<file path="src/rtl/booth_cpa_pkg.sv">
// booth_cpa_pkg: width helpers shared by the segmented carry-propagate pipeline.
package booth_cpa_pkg;
    function automatic int pw(input int width);
        return 2 * width;
    endfunction
    function automatic int n_stages(input int width, input int seg_w);
        return (2 * width) / seg_w;
    endfunction
    function automatic int occ_w(input int width, input int seg_w);
        return $clog2((2 * width) / seg_w + 1);
    endfunction
endpackage

</file>
<file path="src/rtl/booth_cpa_pipe_stage.sv">
// cpa_seg_stage: resolves one SEG_W slice of the carry-save pair and registers the partial result.
module cpa_seg_stage import booth_cpa_pkg::*; #(
    parameter int PW = 16,
    parameter int SEG_W = 4,
    parameter int K = 0
) (
    input  logic          CLK,
    input  logic          RST,
    input  logic          load,
    input  logic          in_v,
    input  logic [PW-1:0] in_res,
    input  logic [PW-1:0] in_car,
    input  logic          in_cin,
    output logic          v,
    output logic [PW-1:0] res,
    output logic [PW-1:0] car,
    output logic          cin
);
    localparam int LO = K * SEG_W;
    logic [SEG_W:0]  seg;
    logic [PW-1:0]   nres;
    // Bits below LO are already resolved; bits above stay raw sum for later stages.
    always_comb begin
        seg = {1'b0, in_res[LO+:SEG_W]} + {1'b0, in_car[LO+:SEG_W]} + {{SEG_W{1'b0}}, in_cin};
        nres = in_res;
        nres[LO+:SEG_W] = seg[SEG_W-1:0];
    end
    always_ff @(posedge CLK or negedge RST) begin
        if (!RST) begin
            v   <= 1'b0;
            res <= '0;
            car <= '0;
            cin <= 1'b0;
        end else if (load) begin
            v   <= in_v;
            res <= nres;
            car <= in_car;
            cin <= seg[SEG_W];
        end
    end
endmodule

</file>
<file path="src/rtl/booth_cpa_pipe.sv">
// booth_cpa_pipe: segmented pipelined CPA turning a Booth carry-save pair into the product,
// with bubble-collapsing valid/ready flow control.
module booth_cpa_pipe import booth_cpa_pkg::*; #(
    parameter int WIDTH = 8,
    parameter int SEG_W = 4
) (
    input  logic                             CLK,
    input  logic                             RST,
    input  logic                             in_valid,
    output logic                             in_ready,
    input  logic [pw(WIDTH)-1:0]             sum_in,
    input  logic [pw(WIDTH)-1:0]             carry_in,
    output logic                             out_valid,
    input  logic                             out_ready,
    output logic [pw(WIDTH)-1:0]             product,
    output logic [occ_w(WIDTH, SEG_W)-1:0]   occupancy
);
    localparam int PW = pw(WIDTH);
    localparam int STAGES = n_stages(WIDTH, SEG_W);
    localparam int OW = occ_w(WIDTH, SEG_W);
    logic [STAGES:0] vs;
    logic [STAGES:0] ld;
    logic [PW-1:0]   res [STAGES+1];
    logic [PW-1:0]   car [STAGES+1];
    logic            cin [STAGES+1];
    assign vs[0]  = in_valid;
    assign res[0] = sum_in;
    assign car[0] = carry_in;
    assign cin[0] = 1'b0;
    // A stage loads if it is empty or its successor is loading; the top carry is dropped.
    always_comb begin
        ld = '0;
        ld[STAGES] = out_ready;
        for (int k = STAGES - 1; k >= 0; k--) ld[k] = !vs[k+1] || ld[k+1];
    end
    always_comb begin
        occupancy = '0;
        for (int k = 1; k <= STAGES; k++) occupancy = occupancy + OW'(vs[k]);
    end
    assign in_ready  = ld[0];
    assign out_valid = vs[STAGES];
    assign product   = res[STAGES];
    for (genvar k = 0; k < STAGES; k++) begin : g_stg
        cpa_seg_stage #(.PW(PW), .SEG_W(SEG_W), .K(k)) u_stg (
            .CLK    (CLK),
            .RST    (RST),
            .load   (ld[k]),
            .in_v   (vs[k]),
            .in_res (res[k]),
            .in_car (car[k]),
            .in_cin (cin[k]),
            .v      (vs[k+1]),
            .res    (res[k+1]),
            .car    (car[k+1]),
            .cin    (cin[k+1])
        );
    end
endmodule
</file>
<file path="config.mk">
export PLATFORM = asap7
export DESIGN_NAME = booth_cpa_pipe
export DESIGN_NICKNAME = d
export VERILOG_FILES = /design/src/rtl/booth_cpa_pkg.sv /design/src/rtl/booth_cpa_pipe_stage.sv /design/src/rtl/booth_cpa_pipe.sv
export SDC_FILE = /design/constraint.sdc
export NUM_CORES = 1
export LEC_CHECK = 0
export ABC_AREA = 1
export ABC_CLOCK_PERIOD_IN_PS = 190
export BUFFER_PORTS_ARGS = -buffer_cell BUFx4_ASAP7_75t_R
export CORE_MARGIN = 1.2
export CORE_UTILIZATION = 53
export CORNER = BC
export CTS_CLUSTER_SIZE = 16
export DETAILED_ROUTE_END_ITERATION = 6
export MAX_ROUTING_LAYER = M5
export PLACE_DENSITY = 0.88
export SLEW_MARGIN = 20
export SYNTH_ARGS = -nofsm -noshare
export SYNTH_HDL_FRONTEND = slang
export SYNTH_SLANG_ARGS = --single-unit
</file>
<file path="constraint.sdc">
# times in ps, capacitances in fF
create_clock -name CLK -period 190 [get_ports CLK]
set_input_delay 9.5 -clock CLK [delete_from_list [all_inputs] [get_ports CLK]]
set_output_delay 9.5 -clock CLK [all_outputs]
set_load 5 [all_outputs]
</file>
<file path="asap7_excerpts/config.mk">
# Some lines of asap7/config.mk
# The design's config.mk overrides what is set with ?=.
export DONT_USE_CELLS          = *x1p*_ASAP7* *xp*_ASAP7*
export DONT_USE_CELLS          += SDF* ICG*
export IO_PLACER_H             ?= M4
export IO_PLACER_V             ?= M5
export MIN_ROUTING_LAYER       ?= M2
export MIN_CLK_ROUTING_LAYER   ?= M4
export MAX_ROUTING_LAYER       ?= M7
</file>
<file path="asap7_excerpts/tech.lef">
# Some lines of asap7/lef/asap7_tech_1x_201209.lef
LAYER M2
  TYPE ROUTING ;
  DIRECTION HORIZONTAL ;
  WIDTH 0.018 ;
  PITCH 0.045 0.036 ;
END M2
LAYER M3
  TYPE ROUTING ;
  DIRECTION VERTICAL ;
  PITCH 0.036 ;
  WIDTH 0.018 ;
END M3
LAYER M4
  TYPE ROUTING ;
  DIRECTION HORIZONTAL ;
  PITCH 0.048 ;
  WIDTH 0.024 ;
END M4
LAYER M5
  TYPE ROUTING ;
  DIRECTION VERTICAL ;
  PITCH 0.048 ;
  WIDTH 0.024 ;
END M5
LAYER M6
  TYPE ROUTING ;
  DIRECTION HORIZONTAL ;
  PITCH 0.064 ;
  WIDTH 0.032 ;
END M6
LAYER M7
  TYPE ROUTING ;
  DIRECTION VERTICAL ;
  PITCH 0.064 ;
  WIDTH 0.032 ;
  TYPE ROUTING ;
  DIRECTION VERTICAL ;
END M7
# Some lines of asap7/lef/asap7sc7p5t_28_R_1x_220121a.lef
SITE asap7sc7p5t
  CLASS CORE ;
  SIZE 0.054 BY 0.270 ;
END asap7sc7p5t
</file>
<file path="asap7_excerpts/setRC.tcl">
# Some lines of asap7/setRC.tcl
# kohm/um and fF/um, for estimates until the routed wires are extracted.
set_layer_rc -layer M2 -resistance 4.62311E-02 -capacitance 1.84542E-01
set_layer_rc -layer M3 -resistance 3.63251E-02 -capacitance 1.53955E-01
set_layer_rc -layer M4 -resistance 2.03083E-02 -capacitance 1.89434E-01
set_layer_rc -layer M5 -resistance 1.93005E-02 -capacitance 1.71593E-01
set_layer_rc -layer M6 -resistance 1.18619E-02 -capacitance 1.76146E-01
set_layer_rc -layer M7 -resistance 1.25311E-02 -capacitance 1.47030E-01
set_wire_rc -signal -resistance 3.23151E-02 -capacitance 1.73323E-01
set_wire_rc -clock -resistance 5.13971E-02 -capacitance 1.44549E-01
</file>
<file path="asap7_excerpts/cells.lib">
/* Excerpt of the cell library that the flow read, with its values unchanged. Cells: for some kinds
   of gate, the type with the most total area after synthesis of the first run. Some cells of the
   worst setup path after synthesis of the first run are included. Delay tables are given for some
   arcs of that path, cut to the rows and columns near its slews and loads. Units and nominal
   conditions, the same in each file, are given once. Everything else is left out. */
/* asap7/lib/NLDM/asap7sc7p5t_AO_RVT_FF_nldm_211120.lib.gz */
library (asap7sc7p5t_AO_RVT_FF_nldm_211120) {
  delay_model : table_lookup;
  capacitive_load_unit (1,ff);
  leakage_power_unit : "1pW";
  time_unit : "1ps";
  voltage_unit : "1V";
  input_threshold_pct_fall : 50;
  input_threshold_pct_rise : 50;
  nom_temperature : 0;
  nom_voltage : 0.77;
  output_threshold_pct_fall : 50;
  output_threshold_pct_rise : 50;
  slew_lower_threshold_pct_fall : 10;
  slew_lower_threshold_pct_rise : 10;
  slew_upper_threshold_pct_fall : 90;
  slew_upper_threshold_pct_rise : 90;
  operating_conditions (PVT_0P77V_0C) {
    process : 1;
    temperature : 0;
    voltage : 0.77;
  }
  cell (AO21x1_ASAP7_75t_R) {
    area : 0.08748;
    leakage_power () {
      value : 82.0151;
    }
    pin (Y) {
      direction : output;
      function : "(A1 * A2) + (B)";
      max_capacitance : 46.08;
    }
    pin (A1) {
      direction : input;
      capacitance : 0.620008;
    }
    pin (A2) {
      direction : input;
      capacitance : 0.634173;
    }
    pin (B) {
      direction : input;
      capacitance : 0.634463;
    }
  }
}
/* asap7/lib/NLDM/asap7sc7p5t_INVBUF_RVT_FF_nldm_220122.lib.gz */
library (asap7sc7p5t_INVBUF_RVT_FF_nldm_211120) {
  lu_table_template (delay_template_7x7_x1) {
    variable_1 : input_net_transition;
    variable_2 : total_output_net_capacitance;
  }
  cell (BUFx3_ASAP7_75t_R) {
    area : 0.08748;
    pin (Y) {
      direction : output;
      function : "A";
      max_capacitance : 92.16;
      timing () {
        related_pin : "A";
        timing_sense : positive_unate;
        timing_type : combinational;
        cell_rise (delay_template_7x7_x1) {
          index_1 ("10, 20, 40");
          index_2 ("5.76, 11.52, 23.04, 46.08");
          values ( \
            "17.6644, 22.9715, 33.2555, 53.6453", \
            "20.3944, 25.6585, 35.9459, 56.3511", \
            "24.0605, 29.4169, 39.6587, 60.0748" \
          );
        }
      }
    }
    pin (A) {
      direction : input;
      capacitance : 0.693513;
    }
  }
  cell (INVx1_ASAP7_75t_R) {
    area : 0.04374;
    leakage_power () {
      value : 32.6162;
    }
    pin (Y) {
      direction : output;
      function : "!A";
      max_capacitance : 46.08;
      timing () {
        related_pin : "A";
        timing_sense : negative_unate;
        timing_type : combinational;
        cell_fall (delay_template_7x7_x1) {
          index_1 ("20, 40");
          index_2 ("1.44, 2.88");
          values ( \
            "10.1602, 14.3589", \
            "13.0167, 18.6943" \
          );
        }
      }
    }
    pin (A) {
      direction : input;
      capacitance : 0.683716;
    }
  }
}
/* asap7/lib/NLDM/asap7sc7p5t_OA_RVT_FF_nldm_211120.lib.gz */
library (asap7sc7p5t_OA_RVT_FF_nldm_211120) {
  lu_table_template (delay_template_7x7_x1) {
    variable_1 : input_net_transition;
    variable_2 : total_output_net_capacitance;
  }
  cell (OA21x2_ASAP7_75t_R) {
    area : 0.10206;
    pin (Y) {
      direction : output;
      function : "(A1 * B) + (A2 * B)";
      max_capacitance : 92.16;
      timing () {
        related_pin : "A2";
        timing_sense : positive_unate;
        timing_type : combinational;
        cell_rise (delay_template_7x7_x1) {
          index_1 ("20, 40");
          index_2 ("1.44, 2.88");
          values ( \
            "19.3188, 21.8512", \
            "23.0486, 25.6471" \
          );
        }
      }
    }
    pin (A1) {
      direction : input;
      capacitance : 0.618357;
    }
    pin (A2) {
      direction : input;
      capacitance : 0.64849;
    }
    pin (B) {
      direction : input;
      capacitance : 0.636321;
    }
  }
}
/* asap7/lib/NLDM/asap7sc7p5t_SIMPLE_RVT_FF_nldm_211120.lib.gz */
library (asap7sc7p5t_SIMPLE_RVT_FF_nldm_250407) {
  lu_table_template (delay_template_7x7) {
    variable_1 : input_net_transition;
    variable_2 : total_output_net_capacitance;
  }
  cell (FAx1_ASAP7_75t_R) {
    area : 0.20412;
    cell_leakage_power : 145.43;
    leakage_power () {
      value : 145.43;
    }
    pin (CON) {
      direction : output;
      function : "(!A * !B) + (!A * !CI) + (!B * !CI)";
      max_capacitance : 46.08;
    }
    pin (SN) {
      direction : output;
      function : "(A * B * !CI) + (A * !B * CI) + (!A * B * CI) + (!A * !B * !CI)";
      max_capacitance : 46.08;
    }
    pin (A) {
      direction : input;
      capacitance : 2.04328;
    }
    pin (B) {
      direction : input;
      capacitance : 2.24198;
    }
    pin (CI) {
      direction : input;
      capacitance : 1.65129;
    }
  }
  cell (NAND2x1_ASAP7_75t_R) {
    area : 0.08748;
    pin (Y) {
      direction : output;
      function : "(!A) + (!B)";
      max_capacitance : 46.08;
      timing () {
        related_pin : "B";
        timing_sense : negative_unate;
        timing_type : combinational;
        cell_rise (delay_template_7x7) {
          index_1 ("20, 40");
          index_2 ("1.44, 2.88, 5.76");
          values ( \
            "12.84, 17.2648, 25.0184", \
            "16.99, 22.7989, 31.8865" \
          );
        }
      }
    }
    pin (A) {
      direction : input;
      capacitance : 1.07898;
    }
    pin (B) {
      direction : input;
      capacitance : 1.08055;
    }
  }
  cell (NAND2x2_ASAP7_75t_R) {
    area : 0.1458;
    pin (Y) {
      direction : output;
      function : "(!A) + (!B)";
      max_capacitance : 92.16;
      timing () {
        related_pin : "A";
        timing_sense : negative_unate;
        timing_type : combinational;
        cell_rise (delay_template_7x7) {
          index_1 ("20, 40, 80");
          index_2 ("1.44, 2.88, 5.76");
          values ( \
            "12.2252, 14.6549, 18.7669", \
            "16.3774, 19.5022, 24.8643", \
            "22.4811, 26.5498, 33.5988" \
          );
        }
      }
    }
    pin (A) {
      direction : input;
      capacitance : 2.09909;
    }
    pin (B) {
      direction : input;
      capacitance : 2.22176;
    }
  }
  cell (NOR2x1_ASAP7_75t_R) {
    area : 0.08748;
    cell_leakage_power : 45.8729;
    leakage_power () {
      value : 45.8729;
    }
    pin (Y) {
      direction : output;
      function : "(!A * !B)";
      max_capacitance : 46.08;
    }
    pin (A) {
      direction : input;
      capacitance : 1.08944;
    }
    pin (B) {
      direction : input;
      capacitance : 1.10419;
    }
  }
  cell (NOR2x2_ASAP7_75t_R) {
    area : 0.1458;
    pin (Y) {
      direction : output;
      function : "(!A * !B)";
      max_capacitance : 92.16;
      timing () {
        related_pin : "B";
        timing_sense : negative_unate;
        timing_type : combinational;
        cell_fall (delay_template_7x7) {
          index_1 ("10, 20");
          index_2 ("5.76, 11.52");
          values ( \
            "12.7118, 19.545", \
            "15.7468, 22.679" \
          );
        }
      }
    }
    pin (A) {
      direction : input;
      capacitance : 2.10831;
    }
    pin (B) {
      direction : input;
      capacitance : 2.22658;
    }
  }
}
/* asap7/lib/NLDM/asap7sc7p5t_SEQ_RVT_FF_nldm_220123.lib */
library (asap7sc7p5t_SEQ_RVT_FF_nldm_220123) {
  lu_table_template (delay_template_7x7) {
    variable_1 : input_net_transition;
    variable_2 : total_output_net_capacitance;
  }
  cell (DFFASRHQNx1_ASAP7_75t_R) {
    area : 0.37908;
    leakage_power () {
      value : 190.671;
    }
    pin (QN) {
      direction : output;
      function : "IQN";
      max_capacitance : 46.08;
      timing () {
        related_pin : "CLK";
        timing_sense : non_unate;
        timing_type : rising_edge;
        cell_rise (delay_template_7x7) {
          index_1 ("5, 10");
          index_2 ("2.88, 5.76");
          values ( \
            "46.3054, 55.9834", \
            "47.8334, 57.5094" \
          );
        }
      }
    }
    pin (CLK) {
      direction : input;
      capacitance : 0.503152;
    }
    pin (D) {
      direction : input;
      capacitance : 0.623429;
    }
    pin (RESETN) {
      direction : input;
      capacitance : 0.802909;
    }
    pin (SETN) {
      direction : input;
      capacitance : 1.16446;
    }
    ff (IQN,IQNN) {
      clear : "!SETN";
      clocked_on : "CLK";
      next_state : "!D";
      preset : "!RESETN";
    }
  }
}
</file>
* Use of the excerpt's cells after synthesis of the first run
Instances and area:
- DFFASRHQNx1 | number 95, total area 36.013 um^2
- NOR2x1 | number 87, total area 7.611 um^2
- AO21x1 | number 86, total area 7.523 um^2
- INVx1 | number 60, total area 2.624 um^2
- FAx1 | number 10, total area 2.041 um^2
- NAND2x1 | number 12, total area 1.050 um^2
- NOR2x2 | number 2, total area 0.292 um^2
- OA21x2 | number 2, total area 0.204 um^2
- NAND2x2 | number 1, total area 0.146 um^2
- BUFx3 | number 1, total area 0.087 um^2
- types not in the excerpt (12) | number 61, total area 6.590 um^2
- total | number 417, total area 64.181 um^2

* Slew, load and delay along the worst setup path after synthesis of the first run
OpenSTA, ideal clock, no wires.
Start of the path: path kind flip-flop to flip-flop, launch clock arrival 0.0 ps
Arc by arc:
- DFFASRHQNx1 | arc CLK->QN, edges rise->rise, input slew 0.0 ps, load capacitance 4.39 fF, arc delay 49.9 ps, output arrival 49.9 ps
- INVx1 | arc A->Y, edges rise->fall, input slew 36.0 ps, load capacitance 2.67 fF, arc delay 17.1 ps, output arrival 66.9 ps
- NAND2x2 | arc A->Y, edges fall->rise, input slew 21.1 ps, load capacitance 3.38 fF, arc delay 15.7 ps, output arrival 82.6 ps
- NOR2x2 | arc B->Y, edges rise->fall, input slew 18.1 ps, load capacitance 6.54 fF, arc delay 16.1 ps, output arrival 98.7 ps
- NAND2x1 | arc B->Y, edges fall->rise, input slew 25.6 ps, load capacitance 1.91 fF, arc delay 15.6 ps, output arrival 114.2 ps
- BUFx6f | arc A->Y, edges rise->rise, input slew 22.5 ps, load capacitance 9.81 fF, arc delay 19.5 ps, output arrival 133.7 ps
- BUFx3 | arc A->Y, edges rise->rise, input slew 13.5 ps, load capacitance 12.04 fF, arc delay 24.4 ps, output arrival 158.1 ps
- OA21x2 | arc A2->Y, edges rise->rise, input slew 27.0 ps, load capacitance 0.62 fF, arc delay 19.2 ps, output arrival 177.3 ps
End of the path: arrival 177.3 ps, data required time 175.3 ps, path slack -2.0 ps

==> qor.tcl, run 1 <==
set qor(drv.max_cap_violation_count) 0
set qor(cp.required_ps) 181
set qor(drive_gt1_share_pct) 32.0
set qor(dp_hpwl_um) 779
set qor(coreArea_um2) 118
set qor(cts_buffer_depth) 2
set qor(largest_family_of_logic_cells_by_synthesized_area) {simple AND/OR/NAND/NOR gates}
set qor(fillers) 492
set qor(place.gp.congestion) 0.630
set qor(grt_max_degree) 39
set qor(finish.net_count) 722
set qor(area_growth_syn_to_layout_pct) 36.7
set qor(type_of_the_worst_setup_path) {register to output port}
set qor(initial_core_util_pct) 54.2
set qor(final.setup.worst_slack_ps) -29.7
set qor(yosys.area_share.simple_pct) 16.0
set qor(route.antenna.remaining_nets) 0
set qor(finalSetupViolCount) 14
set qor(h-tree-depth) 3
set qor(chipWidth_um) 13.4
set qor(min_path_type) {primary input to asynchronous set/reset pin}
set qor(die_h_um) 13.4
set qor(synthTopCellsByArea) {DFFASRHQNx1_ASAP7_75t_R 56%, NOR2x1_ASAP7_75t_R 12%, AO21x1_ASAP7_75t_R 12%}
set qor(tritoncts) {built}
set qor(timing.slew.headroom_pct) 58.8
set qor(global_route.overflow_total) 0
set qor(placement_rows) 40
set qor(final_cells) 761
set qor(status) {finished, violations left}
set qor(m2_length_um) 405
set qor(number_of_buffers_created_by_cts) 9
set qor(synth_xor_area_share_pct) 2.50
set qor(placed_cells) 646
set qor(achievable-frequency_mhz) 4550
set qor(m3_wirelength_um) 632
set qor(route.detailed.vias_per_inst) 5.78
set qor(total_die_area_um2) 180
set qor(synth_adder_area_share_pct) 3.18
set qor(insertedDiodeCount) 0
set qor(postRouteWirelength_um) 1200
set qor(ys.warnings.count) 1
set qor(timing_hold_violations_final) 0
set qor(worstSetupStartpointType) {register}
set qor(wl_m4_um) 134
set qor(route.detailed.drc) 0
set qor(yosys.cell_types.count) 22
set qor(grt_use_total_pct) 10.4
set qor(critical_path.slowest_cell) {DFFASRHQNx1_ASAP7_75t_R}
set qor(final_core_density_pct) 74.1
set qor(critical_path.max_stage_delay_ps) 48
set qor(port-buffer-count) 56
set qor(portion_of_the_post_synthesis_area_used_by_sequential_elements_pct) 56.1
set qor(dr_total_vias) 4398
set qor(drt-wirelength-per-cell_um) 1.58
set qor(first_global_vias) 3974
set qor(firstDrtPassIters) 2
set qor(hold-worst-slack_ps) 1.05
set qor(p_leak_uw) 0.0417
set qor(synth-compound-area-share_pct) 15.9
set qor(synth.top_cell.area_share_pct) 56.1
set qor(critical_path_peak_fanout) 2
set qor(synth.largest_area_cell) {DFFASRHQNx1_ASAP7_75t_R}
set qor(ys.flop_type) {DFFASRHQNx1_ASAP7_75t_R}
set qor(postSynthAreaPerCell_um2) 0.154
set qor(ys_seq_elements) 95
set qor(netlist_area_um2) 64.2
set qor(final_max_slew_viol_count) 0
set qor(path_delay_family) {buffers and inverters}
set qor(cts_root_buf) {BUFx4_ASAP7_75t_R}
set qor(cp.buffers_inverters) 4
set qor(power.share.clock_pct) 19.6
set qor(min_period_over_period_pct) 116
set qor(seqPwrFrac_pct) 40.6
set qor(synthArstFlopShare_pct) 100
set qor(cts.sink_count) 95
set qor(crit_arrival_ps) 210
set qor(clock_latency_ps) 48
set qor(io_pins) 57
set qor(drtIter0Drc) 68
set qor(power_frac_comb_pct) 39.8
set qor(clock-skew-final_ps) 2.67
set qor(clk_pin_slew_ps) 19
set qor(power.internal_uw) 1670
set qor(grt_setup_unrepaired) {yes}
set qor(violations) {negative setup slack}
set qor(power.ir.vdd_worst_uv) 17400
set qor(worst_pin_slew_ps) 132
set qor(leading_cell_type_by_number_of_instances_after_synthesis) {DFFASRHQNx1_ASAP7_75t_R}
set qor(timing.critical_path.mode_cell) {BUFx3_ASAP7_75t_R}
set qor(power_per_cell_area_mw_per_mm2) 29200
set qor(post_synth_inst_count) 417
set qor(total_switching_power_uw) 888
set qor(grt_first_pass_wirelength_um) 1880
set qor(synth_common_cells) {95 x DFFASRHQNx1_ASAP7_75t_R, 87 x NOR2x1_ASAP7_75t_R, 86 x AO21x1_ASAP7_75t_R}
set qor(crit_path_cell_trace) {INVx2 > FAx1 > BUFx3 > BUFx3 > XOR2x2 > BUFx6f}
set qor(switching_share_pct) 34.7
set qor(setup.worst_path.end_class) {output port}
set qor(post-route-min-period_ps) 220
## cell type report
| type | count | area [um^2] | share of cell area, % |
|---|---|---|---|
| Clock buffer | 13 | 1.79 | 2.04 |
| Timing Repair Buffer | 171 | 16.2 | 18.5 |
| Tie cell | 95 | 4.16 | 4.74 |
| Inverter | 60 | 2.76 | 3.14 |
| Tap cell | 80 | 2.33 | 2.66 |
| Clock inverter | 3 | 0.248 | 0.282 |
| Multi-Input combinational cell | 244 | 24.2 | 27.6 |
| Sequential cell | 95 | 36.0 | 41.0 |
## flip-flops by register name (all words and copies together), names as in the netlist
name / cells
g_stg.u_stg.res: 64
g_stg.u_stg.car: 24
g_stg.u_stg.cin: 3
g_stg.u_stg.v: 4
## path summary, 6_finish.rpt
path / from / end / slack (ps) / cells after the start
worst max-delay path: g_stg[0].u_stg.v / occupancy[0] / -30 / 6
worst max register to register: g_stg[3].u_stg.v / g_stg[1].u_stg.car[15] / -2 / 10
max in group asynchronous: RST / g_stg[0].u_stg.car[9] / 134 / 4
min in group CLK: sum_in[13] / g_stg[0].u_stg.res[13] / 2 / 4
worst min-delay path: RST / g_stg[3].u_stg.res[8] / 1 / 4
worst min register to register: g_stg[0].u_stg.res[3] / g_stg[0].u_stg.res[3] / 40 / 1
## worst reg2reg max path: cells and delay by family (launching register included)
kind                   cells  stage delay [ps]
buffers and inverters      5               79
DFF                        1               48
AOI/OAI and AO/OA          1               13
and+or+nand+nor            4               41
## metrics by stage
step	power [uW]	setup slack, ps	area (um^2)	setup TNS (ps)
detailed placement	1970	-1.63	76.9	-6.45
finish	2560	-29.7	87.8	-98.5
global route	2640	-37.4	87.8	-207
CTS	2520	-30.9	84.7	-112
global placement	1950	0.994	76.9	0
floorplan	1750	1.65	68.3	0
## per-layer routing
metal	share of wire, %	up-vias	global-route usage, %
M1	-	1695	-
M2	34	2384	18.6
M3	53	291	16.1
M4	11	28	2.19
M5	2.3	0	2.27
M6	0	0	-
M7	0	-	-
## cell usage in the layout (no fill, tap or decap), types with 2 or more instances in the layout
cell type	instances
OAI21x1_ASAP7_75t_R	12
OA21x2_ASAP7_75t_R	2
BUFx12_ASAP7_75t_R	3
INVx2_ASAP7_75t_R	3
NOR2x1_ASAP7_75t_R	86
AO21x1_ASAP7_75t_R	86
INVx3_ASAP7_75t_R	2
DFFASRHQNx1_ASAP7_75t_R	95
AND3x1_ASAP7_75t_R	3
XOR2x2_ASAP7_75t_R	6
BUFx12f_ASAP7_75t_R	5
XNOR2x2_ASAP7_75t_R	4
BUFx4f_ASAP7_75t_R	3
BUFx4_ASAP7_75t_R	62
BUFx3_ASAP7_75t_R	20
FAx1_ASAP7_75t_R	10
BUFx2_ASAP7_75t_R	79
INVx1_ASAP7_75t_R	55
AOI21x1_ASAP7_75t_R	8
TIEHIx1_ASAP7_75t_R	95
INVx4_ASAP7_75t_R	2
BUFx6f_ASAP7_75t_R	10
NAND2x1_ASAP7_75t_R	11
NAND2x2_ASAP7_75t_R	2
NOR2x2_ASAP7_75t_R	3
AND2x2_ASAP7_75t_R	8
## kinds of logic (layout without fill, tap and decap cells)
group | Yosys count | after routing
simple gates | 115 | 115
compound gates | 109 | 109
flops | 95 | 95
buf+inv | 77 | 247
fa+ha+maj | 10 | 10
xor+xnor | 10 | 10
other cells | 1 | 95
## power by group through the flow
stage / Clock, uW / Combinational, uW / Sequential, uW
finish: 501 / 1020 / 1040
global route: 523 / 1060 / 1050
CTS: 503 / 974 / 1040
detailed placement: 0 / 913 / 1060
global placement: 0 / 896 / 1060
floorplan: 0 / 697 / 1050
## what timing repair did
item | in CTS | in global routing
pin swaps | 7 | 4
setup endpoints to repair | 9 | 41
hold endpoints to repair | 69 | 15
setup buffers | 6 | 11
cloned | 0 | 5
hold buffers | 64 | 15
resized for setup | 16 | 18
Note: power is estimated with default switching activity, not from simulation.
==> inputs of run 2 (changes only) <==
Settings changed: ABC_CLOCK_PERIOD_IN_PS 190 to not set, SETUP_SLACK_MARGIN set to 5.0.
==> run 2 against run 1 <==
  * The run still ends with negative setup slack unresolved
  * Register-to-register slack better by 9 ps
  * Design area down 0.55%
  * Die area unchanged
  * Via count down 0.82%
  * Utilization down 0.41 points
  * Sequential cell count unchanged
  * Global-route usage up 0.077 points
  * Count of clock-buffer cells in the layout down 1
  * Clock skew up 0.14 ps
  * Final cell count down 1.2%
  * Total power down 3.5%
==> qor.tcl, run 2 (same netlist as run 1, synthesis figures left out) <==
set qor(status) {finished, violations left} ;# unchanged
set qor(violations) {negative setup slack} ;# unchanged
set qor(regToRegSetupSlack_ps) 7 ;# was -2 ps
set qor(h-tree-depth) 3 ;# unchanged
set qor(io_pins) 57 ;# unchanged
set qor(clock-skew-final_ps) 2.82 ;# was 2.67 ps
set qor(finalSetupViolCount) 4 ;# was 14
set qor(layout.cells.most_common_list) {95 x DFFASRHQNx1_ASAP7_75t_R, 95 x TIEHIx1_ASAP7_75t_R, 86 x AO21x1_ASAP7_75t_R} ;# was 95 x DFFASRHQNx1_ASAP7_75t_R, 95 x TIEHIx1_ASAP7_75t_R, 86 x NOR2x1_ASAP7_75t_R, 86 x AO21x1_ASAP7_75t_R, 79 x BUFx2_ASAP7_75t_R
set qor(grt_first_pass_wirelength_um) 1870 ;# was 1880 um
set qor(achievable-frequency_mhz) 4500 ;# was 4550 MHz
set qor(type_of_the_worst_setup_path) {register to output port} ;# unchanged
set qor(crit_arrival_ps) 213 ;# was 210 ps
set qor(layout.cell_area.non_filler_um2) 87.3 ;# was 87.8 um^2
set qor(die_h_um) 13.4 ;# unchanged
set qor(placement_rows) 40 ;# unchanged
set qor(finish.net_count) 714 ;# was 722
set qor(clk_pin_slew_ps) 20 ;# was 19 ps
set qor(place.gp.congestion) 0.601 ;# was 0.630
set qor(initial_core_util_pct) 54.2 ;# unchanged
set qor(hold-worst-slack_ps) 1.60 ;# was 1.05 ps
set qor(cts_buffer_depth) 2 ;# unchanged
set qor(global_route.overflow_total) 0 ;# unchanged
set qor(grt_max_degree) 42 ;# was 39
set qor(drv.max_cap_violation_count) 0 ;# unchanged
set qor(max_flop_register) {g_stg.u_stg.res} ;# unchanged
set qor(number_of_buffers_created_by_cts) 9 ;# unchanged
set qor(route.antenna.remaining_nets) 0 ;# unchanged
set qor(final_cells) 752 ;# was 761
set qor(grt_setup_unrepaired) {yes} ;# unchanged
set qor(worst_pin_slew_ps) 133 ;# was 132 ps
set qor(firstDrtPassIters) 3 ;# was 2
set qor(first_global_vias) 4011 ;# was 3974
set qor(dp_hpwl_um) 773 ;# was 779 um
set qor(area_growth_syn_to_layout_pct) 36.0 ;# was 36.7%
set qor(final_max_slew_viol_count) 0 ;# unchanged
set qor(drtIter0Drc) 88 ;# was 68
set qor(total_power_uw) 2470 ;# was 2560 uW
set qor(largest_reg_flops) 64 ;# unchanged
set qor(setup.worst_path.end_class) {output port} ;# unchanged
set qor(final.setup.worst_slack_ps) -32.2 ;# was -29.7 ps
set qor(cts_root_buf) {BUFx4_ASAP7_75t_R} ;# unchanged
set qor(cp.required_ps) 181 ;# about the same
set qor(tritoncts) {built} ;# unchanged
set qor(critical_path_peak_fanout) 2 ;# unchanged
set qor(dr_total_vias) 4362 ;# was 4398
set qor(p_leak_uw) 0.0416 ;# was 0.0417 uW
set qor(clock_latency_ps) 48 ;# about the same
set qor(worstReg2RegEnd) {g_stg[0].u_stg.cin} ;# was g_stg[1].u_stg.car[15]
set qor(route.detailed.vias_per_inst) 5.80 ;# was 5.78
set qor(timing.rr.start) {g_stg[3].u_stg.v} ;# unchanged
set qor(min_period_over_period_pct) 117 ;# was 116%
set qor(fillers) 454 ;# was 492
set qor(post_dp_cell_area_um2) 76.6 ;# was 76.9 um^2
set qor(cts.sink_count) 95 ;# unchanged
set qor(final_core_density_pct) 73.7 ;# was 74.1%
set qor(power_per_cell_area_mw_per_mm2) 28300 ;# was 29200 mW/mm^2
set qor(route.detailed.drc) 0 ;# unchanged
set qor(postRouteWirelength_um) 1210 ;# was 1200 um
set qor(post-route-min-period_ps) 222 ;# was 220 ps
set qor(cell_depth_of_the_worst_flop_to_flop_path) 9 ;# was 10
set qor(timing_hold_violations_final) 0 ;# unchanged
set qor(chipWidth_um) 13.4 ;# unchanged
set qor(port-buffer-count) 56 ;# unchanged
set qor(total_die_area_um2) 180 ;# unchanged
set qor(drt-wirelength-per-cell_um) 1.61 ;# was 1.58 um
set qor(power.ir.vdd_worst_uv) 16200 ;# was 17400 uV
set qor(placed_cells) 645 ;# was 646
set qor(insertedDiodeCount) 0 ;# unchanged
set qor(min_path_type) {primary input to asynchronous set/reset pin} ;# unchanged
set qor(worstSetupStartpointType) {register} ;# unchanged
set qor(biggestRegsByFlops) {g_stg.u_stg.res (64), g_stg.u_stg.car (24), g_stg.u_stg.v (4)} ;# unchanged
set qor(drive_gt1_share_pct) 32.1 ;# was 32.0%
set qor(coreArea_um2) 118 ;# unchanged
set qor(grt_use_total_pct) 10.5 ;# was 10.4%
set qor(timing.slew.headroom_pct) 58.3 ;# was 58.8%
## run 2: cell count changes in the layout (fill, tap and decap cells not counted), sizes merged
cell  before  now
BUF      184  175
## run 2: layout make-up
type,count,area (um^2),share of cell area [%]
tap,80,2.33,2.67
multi-input combinational,244,24.6,28.1
clock buffer,12,1.30,1.49
inverter,60,2.74,3.14
clock inverter,3,0.219,0.251
sequential,95,36.0,41.3
tie,95,4.16,4.76
timing repair buffer,163,16.0,18.3
## run 2: power by group
group	internal, uW	leakage, uW	switching [uW]
logic	510	0.0294	511
clock network	171	0.00115	237
registers	914	0.0111	129
total	1590	0.0416	877
## run 2: what timing repair did
action | 4_1_cts | 5_1_grt
setup buffers | 3 | 10
gates resized for setup | 24 | 31
setup endpoints to repair | 11 | 44
pin swaps | 7 | 6
hold buffers | 66 | 5
cloned | 1 | 7
hold endpoints to repair | 72 | 5
## run 2: how the worst max path moves through the flow
stage,from,endpoint,slack (ps),depth (start not counted)
6_report,g_stg[0].u_stg.v,occupancy[0],-32,5
5_1_grt,g_stg[0].u_stg.v,occupancy[1],-39,5
4_1_cts,g_stg[0].u_stg.v,occupancy[0],-35,5
3_5_place_dp,g_stg[3].u_stg.v,g_stg[2].u_stg.cin,-0.8,6
3_3_place_gp,g_stg[3].u_stg.v,g_stg[2].u_stg.cin,3,6
2_1_floorplan,g_stg[3].u_stg.v,g_stg[0].u_stg.cin,5,7
## run 2: metrics by stage
| step | worst slack [ps] | setup TNS [ps] |
|---|---|---|
| after detailed placement | -0.786 | -0.920 |
| after floorplan | 4.74 | 0 |
| after global routing | -38.6 | -126 |
| after CTS | -35.4 | -112 |
| final | -32.2 | -97.6 |
| after global placement | 3.12 | 0 |
## run 2: layer usage
metal,routed length [um],GRT usage [%],up-vias
M7,0,-,-
M6,0,-,0
M5,23,2.09,0
M4,126,2.19,23
M3,654,16.8,280
M2,410,18.2,2381
M1,-,-,1678
## run 2: worst max-delay path, cell delays in order (launching register included)
cell	delay [ps]
DFFASRHQNx1_ASAP7_75t_R	49
INVx2_ASAP7_75t_R	12
FAx1_ASAP7_75t_R	44
BUFx3_ASAP7_75t_R	21
XOR2x2_ASAP7_75t_R	24
BUFx6f_ASAP7_75t_R	14
==> inputs of run 3 (changes only) <==
Settings changed: CORE_MARGIN 1.2 to 0.75, TNS_END_PERCENT set to 10.
==> run 3 against run 2 <==
  * The flow still finishes with violations (negative setup slack)
  * Non-clock buffer count unchanged
  * Count of clock-buffer cells in the layout unchanged
  * Sequential power about the same
  * Die area down 13%
  * Via count down 0.92%
  * Wire length down 7.6%
  * Clock power up 12%
  * Sequential cell count unchanged
  * Sequential share of layout area up 0.38 points
  * Total power up 0.29%
  * First-iteration DRC count up 30%
  * Critical path type unchanged
==> qor.tcl, run 3 (same netlist as run 1, synthesis figures left out) <==
set qor(final.setup.worst_slack_ps) -30.2 ;# was -32.2 ps
set qor(drtIter0Drc) 114 ;# was 88
set qor(cp.buffers_inverters) 3 ;# unchanged
set qor(max_flop_register) {g_stg.u_stg.res} ;# unchanged
set qor(grt_first_pass_wirelength_um) 1880 ;# was 1870 um
set qor(area_growth_syn_to_layout_pct) 34.8 ;# was 36.0%
set qor(place.gp.congestion) 0.631 ;# was 0.601
set qor(first_global_vias) 4082 ;# was 4011
set qor(drt-wirelength-per-cell_um) 1.49 ;# was 1.61 um
set qor(drive_gt1_share_pct) 32.4 ;# was 32.1%
set qor(dr_total_vias) 4322 ;# was 4362
set qor(achievable-frequency_mhz) 4540 ;# was 4500 MHz
set qor(timing_hold_violations_final) 0 ;# unchanged
set qor(io_pins) 57 ;# unchanged
set qor(largest_reg_flops) 64 ;# unchanged
set qor(cp.required_ps) 181 ;# about the same
set qor(tritoncts) {built} ;# unchanged
set qor(coreArea_um2) 118 ;# unchanged
set qor(cts_buffer_depth) 2 ;# unchanged
set qor(timing.slew.headroom_pct) 51.9 ;# was 58.3%
set qor(final_max_slew_viol_count) 0 ;# unchanged
set qor(global_route.overflow_total) 0 ;# unchanged
set qor(biggestRegsByFlops) {g_stg.u_stg.res (64), g_stg.u_stg.car (24), g_stg.u_stg.v (4)} ;# unchanged
set qor(clock-skew-final_ps) 3.36 ;# was 2.82 ps
set qor(min_period_over_period_pct) 116 ;# was 117%
set qor(postRouteWirelength_um) 1120 ;# was 1210 um
set qor(type_of_the_worst_setup_path) {register to output port} ;# unchanged
set qor(setup.worst_path.end_class) {output port} ;# unchanged
set qor(worstSetupStartpointType) {register} ;# unchanged
set qor(drv.max_cap_violation_count) 0 ;# unchanged
set qor(chipWidth_um) 12.5 ;# was 13.4 um
set qor(clk_pin_slew_ps) 20 ;# about the same
set qor(critical_path_peak_fanout) 2 ;# unchanged
set qor(crit_arrival_ps) 211 ;# was 213 ps
set qor(route.antenna.remaining_nets) 0 ;# unchanged
set qor(total_power_uw) 2480 ;# was 2470 uW
set qor(clock_latency_ps) 48 ;# about the same
set qor(grt_max_degree) 45 ;# was 42
set qor(number_of_buffers_created_by_cts) 9 ;# unchanged
set qor(critical_path.slowest_cell) {DFFASRHQNx1_ASAP7_75t_R} ;# unchanged
set qor(initial_core_util_pct) 54.2 ;# unchanged
set qor(layout.cells.most_common_list) {95 x DFFASRHQNx1_ASAP7_75t_R, 95 x TIEHIx1_ASAP7_75t_R, 87 x BUFx2_ASAP7_75t_R} ;# was 95 x DFFASRHQNx1_ASAP7_75t_R, 95 x TIEHIx1_ASAP7_75t_R, 86 x AO21x1_ASAP7_75t_R
set qor(min_path_type) {primary input to register} ;# was primary input to asynchronous set/reset pin
set qor(total_die_area_um2) 156 ;# was 180 um^2
set qor(placed_cells) 645 ;# unchanged
set qor(port-buffer-count) 56 ;# unchanged
set qor(placement_rows) 40 ;# unchanged
set qor(grt_setup_unrepaired) {yes} ;# unchanged
set qor(route.detailed.drc) 0 ;# unchanged
set qor(violations) {negative setup slack} ;# unchanged
set qor(insertedDiodeCount) 0 ;# unchanged
set qor(dp_worst_setup_slack_ps) -1.10 ;# was -0.786 ps
set qor(finalSetupViolCount) 18 ;# was 4
set qor(critical_path.max_stage_delay_ps) 48 ;# was 49 ps
set qor(die_h_um) 12.5 ;# was 13.4 um
set qor(firstDrtPassIters) 4 ;# was 3
set qor(cts.sink_count) 95 ;# unchanged
set qor(setup_total_negative_slack_ps) -344 ;# was -97.6 ps
set qor(fillers) 514 ;# was 454
set qor(final_cells) 753 ;# was 752
set qor(final_core_density_pct) 73.1 ;# was 73.7%
set qor(finish.net_count) 714 ;# unchanged
set qor(grt_use_total_pct) 12.4 ;# was 10.5%
set qor(crit_path_cell_trace) {INVx2 > FAx1 > BUFx3 > XOR2x2 > BUFx6f} ;# unchanged
set qor(cts_root_buf) {BUFx4_ASAP7_75t_R} ;# unchanged
set qor(post-route-min-period_ps) 220 ;# was 222 ps
set qor(power.ir.vdd_worst_uv) 15500 ;# was 16200 uV
set qor(status) {finished, violations left} ;# unchanged
set qor(route.detailed.vias_per_inst) 5.74 ;# was 5.80
set qor(worst_pin_slew_ps) 154 ;# was 133 ps
set qor(power_per_cell_area_mw_per_mm2) 28700 ;# was 28300 mW/mm^2
set qor(dp_hpwl_um) 740 ;# was 773 um
set qor(h-tree-depth) 3 ;# unchanged
set qor(path_delay_family) {flip-flops} ;# unchanged
set qor(p_leak_uw) 0.0399 ;# was 0.0416 uW
run 3: cell count changes in the layout (fill, tap and decap cells not counted), moves of 2 or more:
cell                 change
NOR2x2_ASAP7_75t_R       +3
BUFx6f_ASAP7_75t_R       -8
NOR2x1_ASAP7_75t_R       -3
BUFx2_ASAP7_75t_R       +14
BUFx12f_ASAP7_75t_R      -2
BUFx4f_ASAP7_75t_R       -3
run 3: where the power goes:
group          internal, uW  switching (uW)
Combinational           482             496
Clock                   203             253
Sequential              913             131
run 3: cell type report:
cell class / instances / area [um^2] / share of cell area, %
tap: 80 / 2.33 / 2.70
timing repair buffer: 163 / 14.8 / 17.1
inverter: 60 / 2.71 / 3.14
tie: 95 / 4.16 / 4.80
multi-input combinational: 244 / 24.7 / 28.5
clock buffer: 12 / 1.46 / 1.69
clock inverter: 4 / 0.321 / 0.371
sequential: 95 / 36.0 / 41.6
run 3: worst register-to-register path, stage by stage, from the launching register on:
cell                     delay, ps
DFFASRHQNx1_ASAP7_75t_R         48
BUFx3_ASAP7_75t_R               20
NOR2x2_ASAP7_75t_R              10
NAND2x2_ASAP7_75t_R             10
NOR2x2_ASAP7_75t_R              14
NAND2x2_ASAP7_75t_R             12
BUFx3_ASAP7_75t_R               15
BUFx6f_ASAP7_75t_R              12
BUFx12f_ASAP7_75t_R             14
NOR2x1_ASAP7_75t_R              31
AO21x1_ASAP7_75t_R              15
run 3: per-stage QoR:
| step | hold WS, ps | area [um^2] |
|---|---|---|
| finish | 1.79 | 86.5 |
| global route | 0.224 | 86.5 |
| CTS | 0.139 | 85.4 |
| detailed placement | 28.2 | 76.6 |
| global placement | 27.6 | 76.6 |
| floorplan | -7.40 | 68.4 |
run 3: repair_timing:
| item | CTS | global route |
|---|---|---|
| pin swaps | 16 | 7 |
| setup endpoints to repair | 9 | 24 |
| setup buffers | 3 | 3 |
| hold endpoints to repair | 75 | 6 |
| gates resized for setup | 21 | 8 |
| hold buffers | 80 | 6 |
run 3: worst paths after layout:
check	start	to	slack [ps]	cells past startpoint
max reg2reg	g_stg[3].u_stg.v	g_stg[0].u_stg.res[8]	-21	10
min	sum_in[15]	g_stg[0].u_stg.res[15]	2	4
max	g_stg[3].u_stg.v	occupancy[0]	-30	5
min in group asynchronous	RST	g_stg[3].u_stg.res[13]	11	5
min reg2reg	g_stg[2].u_stg.res[8]	g_stg[2].u_stg.res[8]	39	1
max in group asynchronous	RST	g_stg[1].u_stg.res[7]	113	5
run 3: metal layers:
| layer | routed length, um | share of wire, % | track usage [%] |
|---|---|---|---|
| M7 | 0 | 0 | - |
| M6 | 0 | 0 | - |
| M5 | 33 | 2.9 | 3.21 |
| M4 | 108 | 9.6 | 1.93 |
| M3 | 575 | 51 | 19.7 |
| M2 | 404 | 36 | 22.1 |
